## src/rtl/clkdiv_prog.sv

```systemverilog
// clkdiv_prog: multi-channel programmable clock-enable generator.
//
// Each of N_CH channels divides clk by R = max(div_act, 2) and produces a
// one-cycle tick strobe plus a registered square wave. Divisor writes land
// in a per-channel shadow register and are swapped in only at the channel's
// wrap, or immediately by sync, so the period never glitches.
//
// Ports:
//   clk       system clock, all state on the rising edge
//   rst       asynchronous active-high reset
//   ch_en     per-channel count enable
//   sync      restart pulse for all channels (applies pending divisors)
//   cfg_wr    divisor write strobe
//   cfg_ch    target channel of the write (values >= N_CH are ignored)
//   cfg_div   new divisor value
//   cfg_pend  per channel, high while a written divisor awaits application
//   tick      one-cycle strobe per channel period
//   sq        square wave per channel, high for floor(R/2) of every R cycles
//
// Config handshake: cfg_wr is a single-cycle valid with no ready; a write is
// always accepted on the edge where cfg_wr is high. Back-to-back writes to
// the same channel before its swap overwrite each other (last write wins).
module clkdiv_prog #(
  parameter int N_CH      = 4,
  parameter int CNT_WIDTH = 16,
  parameter int DIV_RST   = 2,
  localparam int CH_W     = (N_CH > 1) ? $clog2(N_CH) : 1
) (
  input  logic                 clk,
  input  logic                 rst,
  input  logic [N_CH-1:0]      ch_en,
  input  logic                 sync,
  input  logic                 cfg_wr,
  input  logic [CH_W-1:0]      cfg_ch,
  input  logic [CNT_WIDTH-1:0] cfg_div,
  output logic [N_CH-1:0]      cfg_pend,
  output logic [N_CH-1:0]      tick,
  output logic [N_CH-1:0]      sq
);

  localparam logic [CNT_WIDTH-1:0] ONE      = CNT_WIDTH'(1);
  localparam logic [CNT_WIDTH-1:0] TWO      = CNT_WIDTH'(2);
  localparam logic [CNT_WIDTH-1:0] DIV_INIT = CNT_WIDTH'(DIV_RST);

  // Divisors 0 and 1 would give a zero- or one-cycle period; both run as 2.
  function automatic logic [CNT_WIDTH-1:0] ratio(input logic [CNT_WIDTH-1:0] d);
    return (d < TWO) ? TWO : d;
  endfunction

  for (genvar i = 0; i < N_CH; i++) begin : g_ch
    logic [CNT_WIDTH-1:0] cnt_q, cnt_d;
    logic [CNT_WIDTH-1:0] act_q, act_d;
    logic [CNT_WIDTH-1:0] shd_q, shd_d;
    logic [CNT_WIDTH-1:0] r_cur, r_nxt;
    logic                 pend_q, pend_d;
    logic                 tick_q, tick_d;
    logic                 sq_q, sq_d;
    logic                 wr_hit;
    logic                 wrap;

    // Out-of-range cfg_ch values never match any channel index, so such
    // writes fall through without touching state.
    assign wr_hit = cfg_wr && (cfg_ch == CH_W'(i));
    assign r_cur  = ratio(act_q);
    // >= rather than == keeps the counter bounded even if it ever exceeded R-1.
    assign wrap   = (cnt_q >= (r_cur - ONE));

    always_comb begin
      cnt_d  = cnt_q;
      act_d  = act_q;
      shd_d  = wr_hit ? cfg_div : shd_q;
      pend_d = pend_q | wr_hit;
      tick_d = 1'b0;
      if (sync) begin
        // A write in the same cycle as sync is applied by that sync.
        cnt_d  = '0;
        act_d  = wr_hit ? cfg_div : (pend_q ? shd_q : act_q);
        pend_d = 1'b0;
      end else if (ch_en[i]) begin
        if (wrap) begin
          cnt_d  = '0;
          tick_d = 1'b1;
          // The value pending before this edge is swapped in; a write landing
          // on the wrap edge itself waits in the shadow for the next wrap.
          if (pend_q) begin
            act_d = shd_q;
          end
          pend_d = wr_hit;
        end else begin
          cnt_d = cnt_q + ONE;
        end
      end
    end

    // Square wave is evaluated against the ratio in force after this edge,
    // so a divisor swap produces a clean first period at the new rate.
    assign r_nxt = ratio(act_d);
    assign sq_d  = (sync || ch_en[i]) ? (cnt_d < (r_nxt >> 1)) : sq_q;

    always_ff @(posedge clk or posedge rst) begin
      if (rst) begin
        cnt_q  <= '0;
        act_q  <= DIV_INIT;
        shd_q  <= DIV_INIT;
        pend_q <= 1'b0;
        tick_q <= 1'b0;
        sq_q   <= 1'b0;
      end else begin
        cnt_q  <= cnt_d;
        act_q  <= act_d;
        shd_q  <= shd_d;
        pend_q <= pend_d;
        tick_q <= tick_d;
        sq_q   <= sq_d;
      end
    end

    assign tick[i]     = tick_q;
    assign sq[i]       = sq_q;
    assign cfg_pend[i] = pend_q;
  end

endmodule

```

## config.mk

```make
export PLATFORM = asap7
export DESIGN_NAME = clkdiv_prog
export DESIGN_NICKNAME = d
export VERILOG_FILES = /design/src/rtl/clkdiv_prog.sv
export SDC_FILE = /design/constraint.sdc
export NUM_CORES = 1
export LEC_CHECK = 0
export BUFFER_PORTS_ARGS = -buffer_cell BUFx3_ASAP7_75t_R
export CAP_MARGIN = 40
export CORE_UTILIZATION = 40
export CORNER = BC
export DETAILED_ROUTE_END_ITERATION = 8
export GPL_TIMING_DRIVEN = 0
export MAX_ROUTING_LAYER = M5
export PLACE_DENSITY_LB_ADDON = 0.05
export SYNTH_ARGS = -nofsm -noshare
export SYNTH_HDL_FRONTEND = slang
export SYNTH_SLANG_ARGS = --single-unit
```

## constraint.sdc

```tcl
# times in ps, capacitances in fF
create_clock -name clk -period 1420 [get_ports clk]
set_input_delay 213 -clock clk [delete_from_list [all_inputs] [get_ports clk]]
set_output_delay 213 -clock clk [all_outputs]
set_load 5 [all_outputs]
```

## asap7_excerpts/config.mk

```make
# Some lines of asap7/config.mk
# A value set with ?= is a default, which the design's own settings replace.
export DONT_USE_CELLS          = *x1p*_ASAP7* *xp*_ASAP7*
export DONT_USE_CELLS          += SDF* ICG*
export PLACE_DENSITY ?= 0.60
export MIN_ROUTING_LAYER       ?= M2
export MIN_CLK_ROUTING_LAYER   ?= M4
export MAX_ROUTING_LAYER       ?= M7
```

## asap7_excerpts/tech.lef

```lef
# Some lines of asap7/lef/asap7_tech_1x_201209.lef
LAYER M1
  TYPE ROUTING ;
  DIRECTION VERTICAL ;
  PITCH 0.036 ;
  WIDTH 0.018 ;
END M1
LAYER M2
  TYPE ROUTING ;
  DIRECTION HORIZONTAL ;
  WIDTH 0.018 ;
  PITCH 0.045 0.036 ;
END M2
LAYER M3
  TYPE ROUTING ;
  DIRECTION VERTICAL ;
  PITCH 0.036 ;
  WIDTH 0.018 ;
END M3
LAYER M4
  TYPE ROUTING ;
  DIRECTION HORIZONTAL ;
  PITCH 0.048 ;
  WIDTH 0.024 ;
END M4
LAYER M5
  TYPE ROUTING ;
  DIRECTION VERTICAL ;
  PITCH 0.048 ;
  WIDTH 0.024 ;
END M5
LAYER M6
  TYPE ROUTING ;
  DIRECTION HORIZONTAL ;
  PITCH 0.064 ;
  WIDTH 0.032 ;
END M6
LAYER M7
  TYPE ROUTING ;
  DIRECTION VERTICAL ;
  PITCH 0.064 ;
  WIDTH 0.032 ;
  TYPE ROUTING ;
  DIRECTION VERTICAL ;
END M7
# Some lines of asap7/lef/asap7sc7p5t_28_R_1x_220121a.lef
SITE asap7sc7p5t
  CLASS CORE ;
  SIZE 0.054 BY 0.270 ;
END asap7sc7p5t
```

## asap7_excerpts/setRC.tcl

```tcl
# Some lines of asap7/setRC.tcl
# kohm/um and fF/um, for estimates until the routed wires are extracted.
set_layer_rc -layer M2 -resistance 4.62311E-02 -capacitance 1.84542E-01
set_layer_rc -layer M3 -resistance 3.63251E-02 -capacitance 1.53955E-01
set_layer_rc -layer M4 -resistance 2.03083E-02 -capacitance 1.89434E-01
set_layer_rc -layer M5 -resistance 1.93005E-02 -capacitance 1.71593E-01
set_layer_rc -layer M6 -resistance 1.18619E-02 -capacitance 1.76146E-01
set_layer_rc -layer M7 -resistance 1.25311E-02 -capacitance 1.47030E-01
set_wire_rc -signal -resistance 3.23151E-02 -capacitance 1.73323E-01
set_wire_rc -clock -resistance 5.13971E-02 -capacitance 1.44549E-01
```

## asap7_excerpts/cells.lib

```liberty
/* Excerpt of the cell library that the flow read, with its values unchanged. It holds, for a
   selection of cell families, the type with the most total area after synthesis. It also covers
   part of the worst setup path after layout. Some of that path's arcs have their delay table, in
   full. Where several tables fit an arc's edges, the slowest sets its delay; tables that set no
   delay on this path are left out. Units and nominal conditions, the same in each file, are given
   once. Other cells, attributes and tables are omitted. */
/* asap7/lib/NLDM/asap7sc7p5t_AO_RVT_FF_nldm_211120.lib.gz */
library (asap7sc7p5t_AO_RVT_FF_nldm_211120) {
  delay_model : table_lookup;
  capacitive_load_unit (1,ff);
  leakage_power_unit : "1pW";
  time_unit : "1ps";
  voltage_unit : "1V";
  nom_temperature : 0;
  nom_voltage : 0.77;
  operating_conditions (PVT_0P77V_0C) {
    process : 1;
    temperature : 0;
    voltage : 0.77;
  }
  lu_table_template (delay_template_7x7_x1) {
    variable_1 : input_net_transition;
    variable_2 : total_output_net_capacitance;
  }
  cell (AO21x1_ASAP7_75t_R) {
    area : 0.08748;
    leakage_power () {
      value : 82.0151;
    }
    pin (Y) {
      direction : output;
      function : "(A1 * A2) + (B)";
    }
    pin (A1) {
      direction : input;
      capacitance : 0.620008;
      rise_capacitance : 0.620008;
      fall_capacitance : 0.611597;
    }
    pin (A2) {
      direction : input;
      capacitance : 0.634173;
      rise_capacitance : 0.634173;
      fall_capacitance : 0.634001;
    }
    pin (B) {
      direction : input;
      capacitance : 0.634463;
      rise_capacitance : 0.626818;
      fall_capacitance : 0.634463;
    }
  }
  cell (AO221x1_ASAP7_75t_R) {
    area : 0.1458;
    pin (Y) {
      direction : output;
      function : "(A1 * A2) + (B1 * B2) + (C)";
      timing () {
        related_pin : "B1";
        timing_sense : positive_unate;
        timing_type : combinational;
        when : "(A1 * !A2 * B2 * !C)";
        cell_fall (delay_template_7x7_x1) {
          index_1 ("5, 10, 20, 40, 80, 160, 320");
          index_2 ("0.72, 1.44, 2.88, 5.76, 11.52, 23.04, 46.08");
          values ( \
            "18.9433, 21.4987, 25.7485, 33.1131, 46.804, 73.5216, 126.769", \
            "20.1739, 22.728, 26.9718, 34.3538, 48.0323, 74.7578, 128.008", \
            "22.983, 25.516, 29.7602, 37.0739, 50.7698, 77.4887, 130.735", \
            "27.4806, 30.0588, 34.447, 41.9066, 55.4943, 82.2339, 135.474", \
            "33.7214, 36.3988, 40.7846, 48.3255, 62.1979, 89.0992, 142.342", \
            "42.3718, 45.2778, 49.8501, 57.498, 71.3499, 98.2934, 151.897", \
            "54.7402, 57.9834, 62.9712, 70.942, 84.9556, 111.766, 165.173" \
          );
        }
      }
    }
    pin (A1) {
      direction : input;
      capacitance : 0.524398;
      rise_capacitance : 0.51688;
      fall_capacitance : 0.524398;
    }
    pin (A2) {
      direction : input;
      capacitance : 0.490212;
      rise_capacitance : 0.487368;
      fall_capacitance : 0.490212;
    }
    pin (B1) {
      direction : input;
      capacitance : 0.570435;
      rise_capacitance : 0.570421;
      fall_capacitance : 0.570435;
    }
    pin (B2) {
      direction : input;
      capacitance : 0.537586;
      rise_capacitance : 0.537586;
      fall_capacitance : 0.532511;
    }
    pin (C) {
      direction : input;
      capacitance : 0.534412;
      rise_capacitance : 0.526688;
      fall_capacitance : 0.534412;
    }
  }
}
/* asap7/lib/NLDM/asap7sc7p5t_INVBUF_RVT_FF_nldm_220122.lib.gz */
library (asap7sc7p5t_INVBUF_RVT_FF_nldm_211120) {
  lu_table_template (delay_template_7x7_x1) {
    variable_1 : input_net_transition;
    variable_2 : total_output_net_capacitance;
  }
  cell (BUFx2_ASAP7_75t_R) {
    area : 0.0729;
    pin (Y) {
      direction : output;
      function : "A";
      timing () {
        related_pin : "A";
        timing_sense : positive_unate;
        timing_type : combinational;
        cell_fall (delay_template_7x7_x1) {
          index_1 ("5, 10, 20, 40, 80, 160, 320");
          index_2 ("1.44, 2.88, 5.76, 11.52, 23.04, 46.08, 92.16");
          values ( \
            "13.3951, 15.6055, 19.421, 26.363, 39.8217, 66.6058, 120.096", \
            "15.033, 17.2451, 21.0313, 27.9712, 41.4448, 68.2199, 121.71", \
            "18.1586, 20.3794, 24.1683, 31.066, 44.5322, 71.325, 124.821", \
            "22.9131, 25.2633, 29.1814, 36.1697, 49.6531, 76.4239, 129.922", \
            "29.5341, 32.0679, 36.0939, 43.2757, 56.7233, 83.4518, 136.725", \
            "38.7051, 41.5085, 45.8997, 53.2235, 66.7106, 93.3994, 146.873", \
            "51.8613, 55.0698, 59.9474, 67.7138, 81.4166, 108.192, 161.789" \
          );
        }
      }
    }
    pin (A) {
      direction : input;
      capacitance : 0.577042;
      rise_capacitance : 0.577042;
      fall_capacitance : 0.576706;
    }
  }
  cell (INVx1_ASAP7_75t_R) {
    area : 0.04374;
    pin (Y) {
      direction : output;
      function : "!A";
      timing () {
        related_pin : "A";
        timing_sense : negative_unate;
        timing_type : combinational;
        cell_fall (delay_template_7x7_x1) {
          index_1 ("5, 10, 20, 40, 80, 160, 320");
          index_2 ("0.72, 1.44, 2.88, 5.76, 11.52, 23.04, 46.08");
          values ( \
            "4.69356, 6.37879, 9.72935, 16.3992, 29.7051, 56.2699, 109.458", \
            "5.91043, 7.93671, 11.3697, 17.9746, 31.2557, 57.8164, 110.967", \
            "7.4414, 10.1602, 14.3589, 21.2492, 34.4354, 61.0358, 114.182", \
            "9.35102, 13.0167, 18.6943, 27.2499, 40.9069, 67.4718, 120.526", \
            "11.6061, 16.525, 24.021, 35.6269, 53.035, 80.1167, 133.667", \
            "14.0438, 20.6049, 30.6629, 45.8437, 69.4384, 104.651, 159.314", \
            "15.9662, 24.7547, 38.2493, 58.9832, 90.5531, 137.12, 207.424" \
          );
        }
      }
    }
    pin (A) {
      direction : input;
      capacitance : 0.683716;
      rise_capacitance : 0.683678;
      fall_capacitance : 0.683716;
    }
  }
}
/* asap7/lib/NLDM/asap7sc7p5t_SIMPLE_RVT_FF_nldm_211120.lib.gz */
library (asap7sc7p5t_SIMPLE_RVT_FF_nldm_250407) {
  cell (AND2x2_ASAP7_75t_R) {
    area : 0.08748;
    cell_leakage_power : 91.3895;
    leakage_power () {
      value : 91.3895;
    }
    pin (Y) {
      direction : output;
      function : "(A * B)";
    }
    pin (A) {
      direction : input;
      capacitance : 0.565527;
      rise_capacitance : 0.565527;
      fall_capacitance : 0.554236;
    }
    pin (B) {
      direction : input;
      capacitance : 0.577011;
      rise_capacitance : 0.576139;
      fall_capacitance : 0.577011;
    }
  }
  cell (NAND2x1_ASAP7_75t_R) {
    area : 0.08748;
    cell_leakage_power : 73.0228;
    leakage_power () {
      value : 73.0228;
    }
    pin (Y) {
      direction : output;
      function : "(!A) + (!B)";
    }
    pin (A) {
      direction : input;
      capacitance : 1.07898;
      rise_capacitance : 1.07898;
      fall_capacitance : 1.04531;
    }
    pin (B) {
      direction : input;
      capacitance : 1.08055;
      rise_capacitance : 1.07894;
      fall_capacitance : 1.08055;
    }
  }
}
/* asap7/lib/NLDM/asap7sc7p5t_SEQ_RVT_FF_nldm_220123.lib */
library (asap7sc7p5t_SEQ_RVT_FF_nldm_220123) {
  cell (DFFASRHQNx1_ASAP7_75t_R) {
    area : 0.37908;
    leakage_power () {
      value : 190.671;
    }
    pin (QN) {
      direction : output;
      function : "IQN";
    }
    pin (CLK) {
      direction : input;
      capacitance : 0.503152;
      rise_capacitance : 0.503152;
      fall_capacitance : 0.502958;
    }
    pin (D) {
      direction : input;
      capacitance : 0.623429;
      rise_capacitance : 0.623429;
      fall_capacitance : 0.620511;
    }
    pin (RESETN) {
      direction : input;
      capacitance : 0.802909;
      rise_capacitance : 0.802909;
      fall_capacitance : 0.800303;
    }
    pin (SETN) {
      direction : input;
      capacitance : 1.16446;
      rise_capacitance : 1.16211;
      fall_capacitance : 1.16446;
    }
    ff (IQN,IQNN) {
      clear : "!SETN";
      clocked_on : "CLK";
      next_state : "!D";
      preset : "!RESETN";
    }
  }
}
```

* Use of the excerpt's cells after synthesis
Cells by type:
- DFFASRHQNx1 | count 204, area of all instances 77.332 um2
- NAND2x1 | count 176, area of all instances 15.396 um2
- AO21x1 | count 148, area of all instances 12.947 um2
- AND2x2 | count 124, area of all instances 10.848 um2
- BUFx2 | count 137, area of all instances 9.987 um2
- INVx1 | count 191, area of all instances 8.354 um2
- AO221x1 | count 33, area of all instances 4.811 um2
- other types (47) | count 1014, area of all instances 120.606 um2
- total | count 2027, area of all instances 260.282 um2

* Slew, load and delay along the final worst setup path
Extracted parasitics: loads include the wires, and delays are computed at the effective capacitance, not at the whole load.
Start of the path: path kind input port to flip-flop, input arrival 213.0 ps
Arcs:
- BUFx2 | timing arc A to Y, edge in and out rise to rise, wire delay to the input 0.0 ps, slew at the input 0.1 ps, output load 9.72 fF, cell delay 22.2 ps, arrival at the output 235.2 ps
- INVx1 | timing arc A to Y, edge in and out rise to fall, wire delay to the input 1.5 ps, slew at the input 34.0 ps, output load 7.12 fF, cell delay 27.9 ps, arrival at the output 264.7 ps
- OR3x1 | timing arc C to Y, edge in and out fall to fall, wire delay to the input 1.6 ps, slew at the input 42.9 ps, output load 3.78 fF, cell delay 34.4 ps, arrival at the output 300.6 ps
- OR3x1 | timing arc C to Y, edge in and out fall to fall, wire delay to the input 0.3 ps, slew at the input 24.9 ps, output load 3.68 fF, cell delay 31.7 ps, arrival at the output 332.6 ps
- OR3x1 | timing arc C to Y, edge in and out fall to fall, wire delay to the input 0.5 ps, slew at the input 24.4 ps, output load 3.85 fF, cell delay 32.0 ps, arrival at the output 365.1 ps
- OR3x1 | timing arc C to Y, edge in and out fall to fall, wire delay to the input 0.4 ps, slew at the input 25.4 ps, output load 3.38 fF, cell delay 30.9 ps, arrival at the output 396.4 ps
- OR2x2 | timing arc B to Y, edge in and out fall to fall, wire delay to the input 0.7 ps, slew at the input 23.1 ps, output load 3.50 fF, cell delay 24.7 ps, arrival at the output 421.8 ps
- OR3x1 | timing arc C to Y, edge in and out fall to fall, wire delay to the input 0.2 ps, slew at the input 13.7 ps, output load 4.90 fF, cell delay 32.7 ps, arrival at the output 454.7 ps
- OR3x1 | timing arc C to Y, edge in and out fall to fall, wire delay to the input 1.1 ps, slew at the input 31.4 ps, output load 2.79 fF, cell delay 30.3 ps, arrival at the output 486.1 ps
- OR2x2 | timing arc B to Y, edge in and out fall to fall, wire delay to the input 0.4 ps, slew at the input 19.5 ps, output load 0.66 fF, cell delay 19.3 ps, arrival at the output 505.8 ps
- BUFx2 | timing arc A to Y, edge in and out fall to fall, wire delay to the input 0.0 ps, slew at the input 6.5 ps, output load 6.26 fF, cell delay 20.2 ps, arrival at the output 526.0 ps
- MAJx2 | timing arc B to Y, edge in and out fall to fall, wire delay to the input 0.8 ps, slew at the input 19.6 ps, output load 0.71 fF, cell delay 23.5 ps, arrival at the output 550.3 ps
- AO21x1 | timing arc A2 to Y, edge in and out fall to fall, wire delay to the input 0.1 ps, slew at the input 7.0 ps, output load 2.58 fF, cell delay 19.0 ps, arrival at the output 569.3 ps
- AND4x1 | timing arc A to Y, edge in and out fall to fall, wire delay to the input 0.4 ps, slew at the input 16.7 ps, output load 1.67 fF, cell delay 16.1 ps, arrival at the output 585.8 ps
- AO221x1 | timing arc B1 to Y, edge in and out fall to fall, wire delay to the input 0.2 ps, slew at the input 11.1 ps, output load 1.20 fF, cell delay 22.1 ps, arrival at the output 608.1 ps
- AOI22x1 | timing arc B1 to Y, edge in and out fall to rise, wire delay to the input 0.1 ps, slew at the input 11.2 ps, output load 0.94 fF, cell delay 11.4 ps, arrival at the output 619.6 ps
End of the path: data arrival time 619.8 ps, required time 1467.6 ps, path slack 847.8 ps

==> metrics.csv <==
stage,metric,value,unit
critical_path,crit_family,simple AND/OR/NAND/NOR gates,
global_route,grt_max_degree,51,
place,post-place-cells,2502,
yosys,seq_area_frac_synth,29.7,%
yosys,yosys_warnings,1,
critical_path,r2r_start,g_ch[0].act_q[9],
route,drc,0,
clock_network,path_clk_slew,14,ps
global_route,grt-ovfl-total,0,
route,firstDrtPassIters,4,
floorplanning,rows,94,
clock_network,cts_max_level,1,
critical_path,path_cells,BUFx2 > INVx1 > OR3x1 > OR3x1 > OR3x1 > OR3x1 > OR2x2 > OR3x1 > OR3x1 > OR2x2 > BUFx2 > MAJx2 > AO21x1 > AND4x1 > AO221x1 > AOI22x1,
route,drt-vias-per-instance,8.01,
floorplanning,io_pins,38,
hold_path,min_from,g_ch[2].shd_q[4],
critical_path,critPathKind,input pin to register,
timing,hold_ws,39.2,ps
power_and_ir_drop,irDropWorstVdd,1.05,mV
timing,fmax,1.75,GHz
cells_and_area,multi_input_area,160,µm²
yosys,syn-instance-count,2027,
timing,drv_slew,0,
route,detail-route-antenna-nets,0,
timing,grt_setup_unrepaired,no,
yosys,ys_ff_latch,204,
critical_path,crit_path_max_incr_delay,34,ps
place,dpl.hpwl,5330,µm
clock_network,ctsResizeCount,0,
clock_network,cts_tree,built,
timing,fin_crit_sh,40.3,%
cells_and_area,diodes,0,
timing,setup_viol,0,
cells_and_area,finalNonFillerCells,2526,
cells_and_area,drive_gt1_share,34.4,%
timing,hold_viol_final,0,
critical_path,worstSetupEndpointType,register,
clock_network,clockBufferDepth,3,
place,gp_congestion,0.639,
power_and_ir_drop,power.total,0.780,mW
critical_path,critPathMaxFanout,9,
clock_network,cts-hold-fix-buffers,0,
global_route,grt_usage,14.3,%
clock_network,postCtsSetupBuffers,0,
floorplanning,initial_core_util,40.3,%
critical_path,required,1468,ps
yosys,synth_flop_cell,DFFASRHQNx1,
timing,worstMarginPinSlew,135,ps
critical_path,startpoint_type,input pin,
power_and_ir_drop,leakage,162,nW
clock_network,cts_root_buf,BUFx8,
route,drt_iter0_drc,483,
yosys,synth_area,260,µm²
timing,slew_headroom,57.9,%
cells_and_area,seqCellArea,77.3,µm²
power_and_ir_drop,power_density,2730,mW/mm²
timing,clock_skew,6.38,ps
place,io_buffers,32,
route,drt-total-wl,7130,µm
yosys,yosysUniqueCellTypes,54,
floorplanning,die_x,27.5,µm
floorplanning,die_h,27.5,µm
run_status,status,finished clean,
critical_path,worst_path_max_delay_cell,OR3x1,
route,vias,20200,
clock_network,cts_buffers,14,
critical_path,startpoint,ch_en[0],
cells_and_area,fin_nets,2308,
global_route,grt_pass1_vias,17700,
timing,setup-tns-final,0,ps
yosys,avgSynthCellArea,0.128,µm²
floorplanning,coreArea,646,µm²
timing,min_period,572,ps
critical_path,cpMostUsedCell,OR3x1,
floorplanning,die_area,757,µm²
critical_path,worst_ep_arrival_time,620,ps
clock_network,clk_latency,67,ps
hold_path,hold_path_class,register to register,
route,wl_per_cell,2.82,µm
cells_and_area,final_util,44.3,%
yosys,async_flop_share,100,%
clock_network,clock-sinks,204,
cells_and_area,area_delta_synth_final,9.87,%
critical_path,crit_buf_inv,3,
cells_and_area,nFillCells,3471,
run,cap_violations,0,
global_route,grt_pass1_wl,10500,µm
[layout make-up]
| cell class | instances | share of cell area, % |
|---|---|---|
| Inverter | 194 | 2.99 |
| Buffer | 172 | 4.92 |
| Multi-Input combinational cell | 1456 | 56.1 |
| Tie cell | 204 | 3.12 |
| Clock inverter | 1 | 0.0255 |
| Clock buffer | 23 | 2.01 |
| Sequential cell | 204 | 27.0 |
| Timing Repair Buffer | 36 | 1.43 |
| Tap cell | 236 | 2.41 |
[state kept, by name, summed over array words and instances, names as in the netlist]
| signal | flops |
|---|---|
| g_ch.pend_q | 4 |
| g_ch.shd_q | 64 |
| g_ch.sq_q | 4 |
| g_ch.cnt_q | 64 |
| g_ch.tick_q | 4 |
| g_ch.act_q | 64 |
[cells in the mapped netlist, types with 17 or more instances]
cell | count | area share, %
AO221x1 | 33 | 1.8
OR2x2 | 66 | 2.2
MAJx2 | 18 | 0.91
BUFx6f | 17 | 0.95
AO21x1 | 148 | 5.0
OR4x1 | 30 | 1.2
AND3x1 | 89 | 3.0
OAI21x1 | 55 | 2.5
NAND2x1 | 176 | 5.9
OA21x2 | 103 | 4.0
BUFx3 | 17 | 0.57
AO32x1 | 17 | 0.76
AOI211x1 | 23 | 1.5
AND2x2 | 124 | 4.2
AOI21x1 | 37 | 1.7
XNOR2x2 | 65 | 4.0
OA211x2 | 79 | 3.5
INVx1 | 191 | 3.2
XOR2x2 | 22 | 1.4
AO211x2 | 22 | 2.0
AND4x1 | 46 | 1.8
NAND3x1 | 18 | 1.1
BUFx2 | 137 | 3.8
DFFASRHQNx1 | 204 | 30
OR3x1 | 93 | 3.1
NOR2x1 | 64 | 2.2
[kinds of logic (layout without fill, tap and decap cells)]
logic type,after synthesis,in the layout,share of synthesized area (%)
AND/OR/NAND/NOR,749,749,27.0
AO/OA/AOI/OAI,600,600,28.2
buffers and inverters,366,426,8.68
flip-flops,204,204,29.7
XOR/XNOR,89,89,5.50
adder cells (fa/ha/maj),18,18,0.907
other,1,204,0.0168
[report_power, final]
part | switching, mW | internal [mW]
clock | 0.0849 | 0.112
sequential | 0.0291 | 0.198
combinational | 0.182 | 0.174
total | 0.296 | 0.484
[final timing paths]
kind | to | slack [ps] | depth (start not counted)
setup / recovery | g_ch[0].sq_q | 848 | 16
hold / removal | g_ch[2].shd_q[4] | 39 | 1
setup reg to reg | g_ch[0].sq_q | 919 | 18
hold reg to reg | g_ch[2].shd_q[4] | 39 | 1
max in group asynchronous | g_ch[0].shd_q[1] | 1089 | 5
min in group asynchronous | g_ch[3].tick_q | 157 | 2
[metal layers]
metal  global-route usage [%]  wire length, µm  vias up
M1                          -                -     7407
M6                          -                0        0
M5                       1.26               91        0
M2                       27.6             2970    11700
M4                       1.86              559       73
M7                          -                0        -
M3                       22.6             3510     1031
[layout by cell type (no fill, tap or decap), drive strengths merged, types with 10 or more instances in the layout]
master       n
OR2         66
INV        195
AO32        17
XNOR2       67
AO22        15
AND3        91
NOR3        12
AOI22       12
DFFASRHQN  204
OR4         30
OR5         10
AOI21       37
OAI21       55
OA21       103
OR3         95
AND2       126
AO21       149
OA211       79
XOR2        22
NOR2        64
BUF        231
AO221       33
AO211       22
TIEHI      204
MAJ         18
AOI211      23
OAI22       11
AND4        49
NAND2      179
NAND3       19
[metrics by stage]
stage,setup WS [ps],area [µm²]
2_1_floorplan,671,269
3_3_place_gp,462,279
3_5_place_dp,789,280
4_1_cts,856,286
5_1_grt,840,286
6_report,848,286
Power figures use the tool's default switching activity.
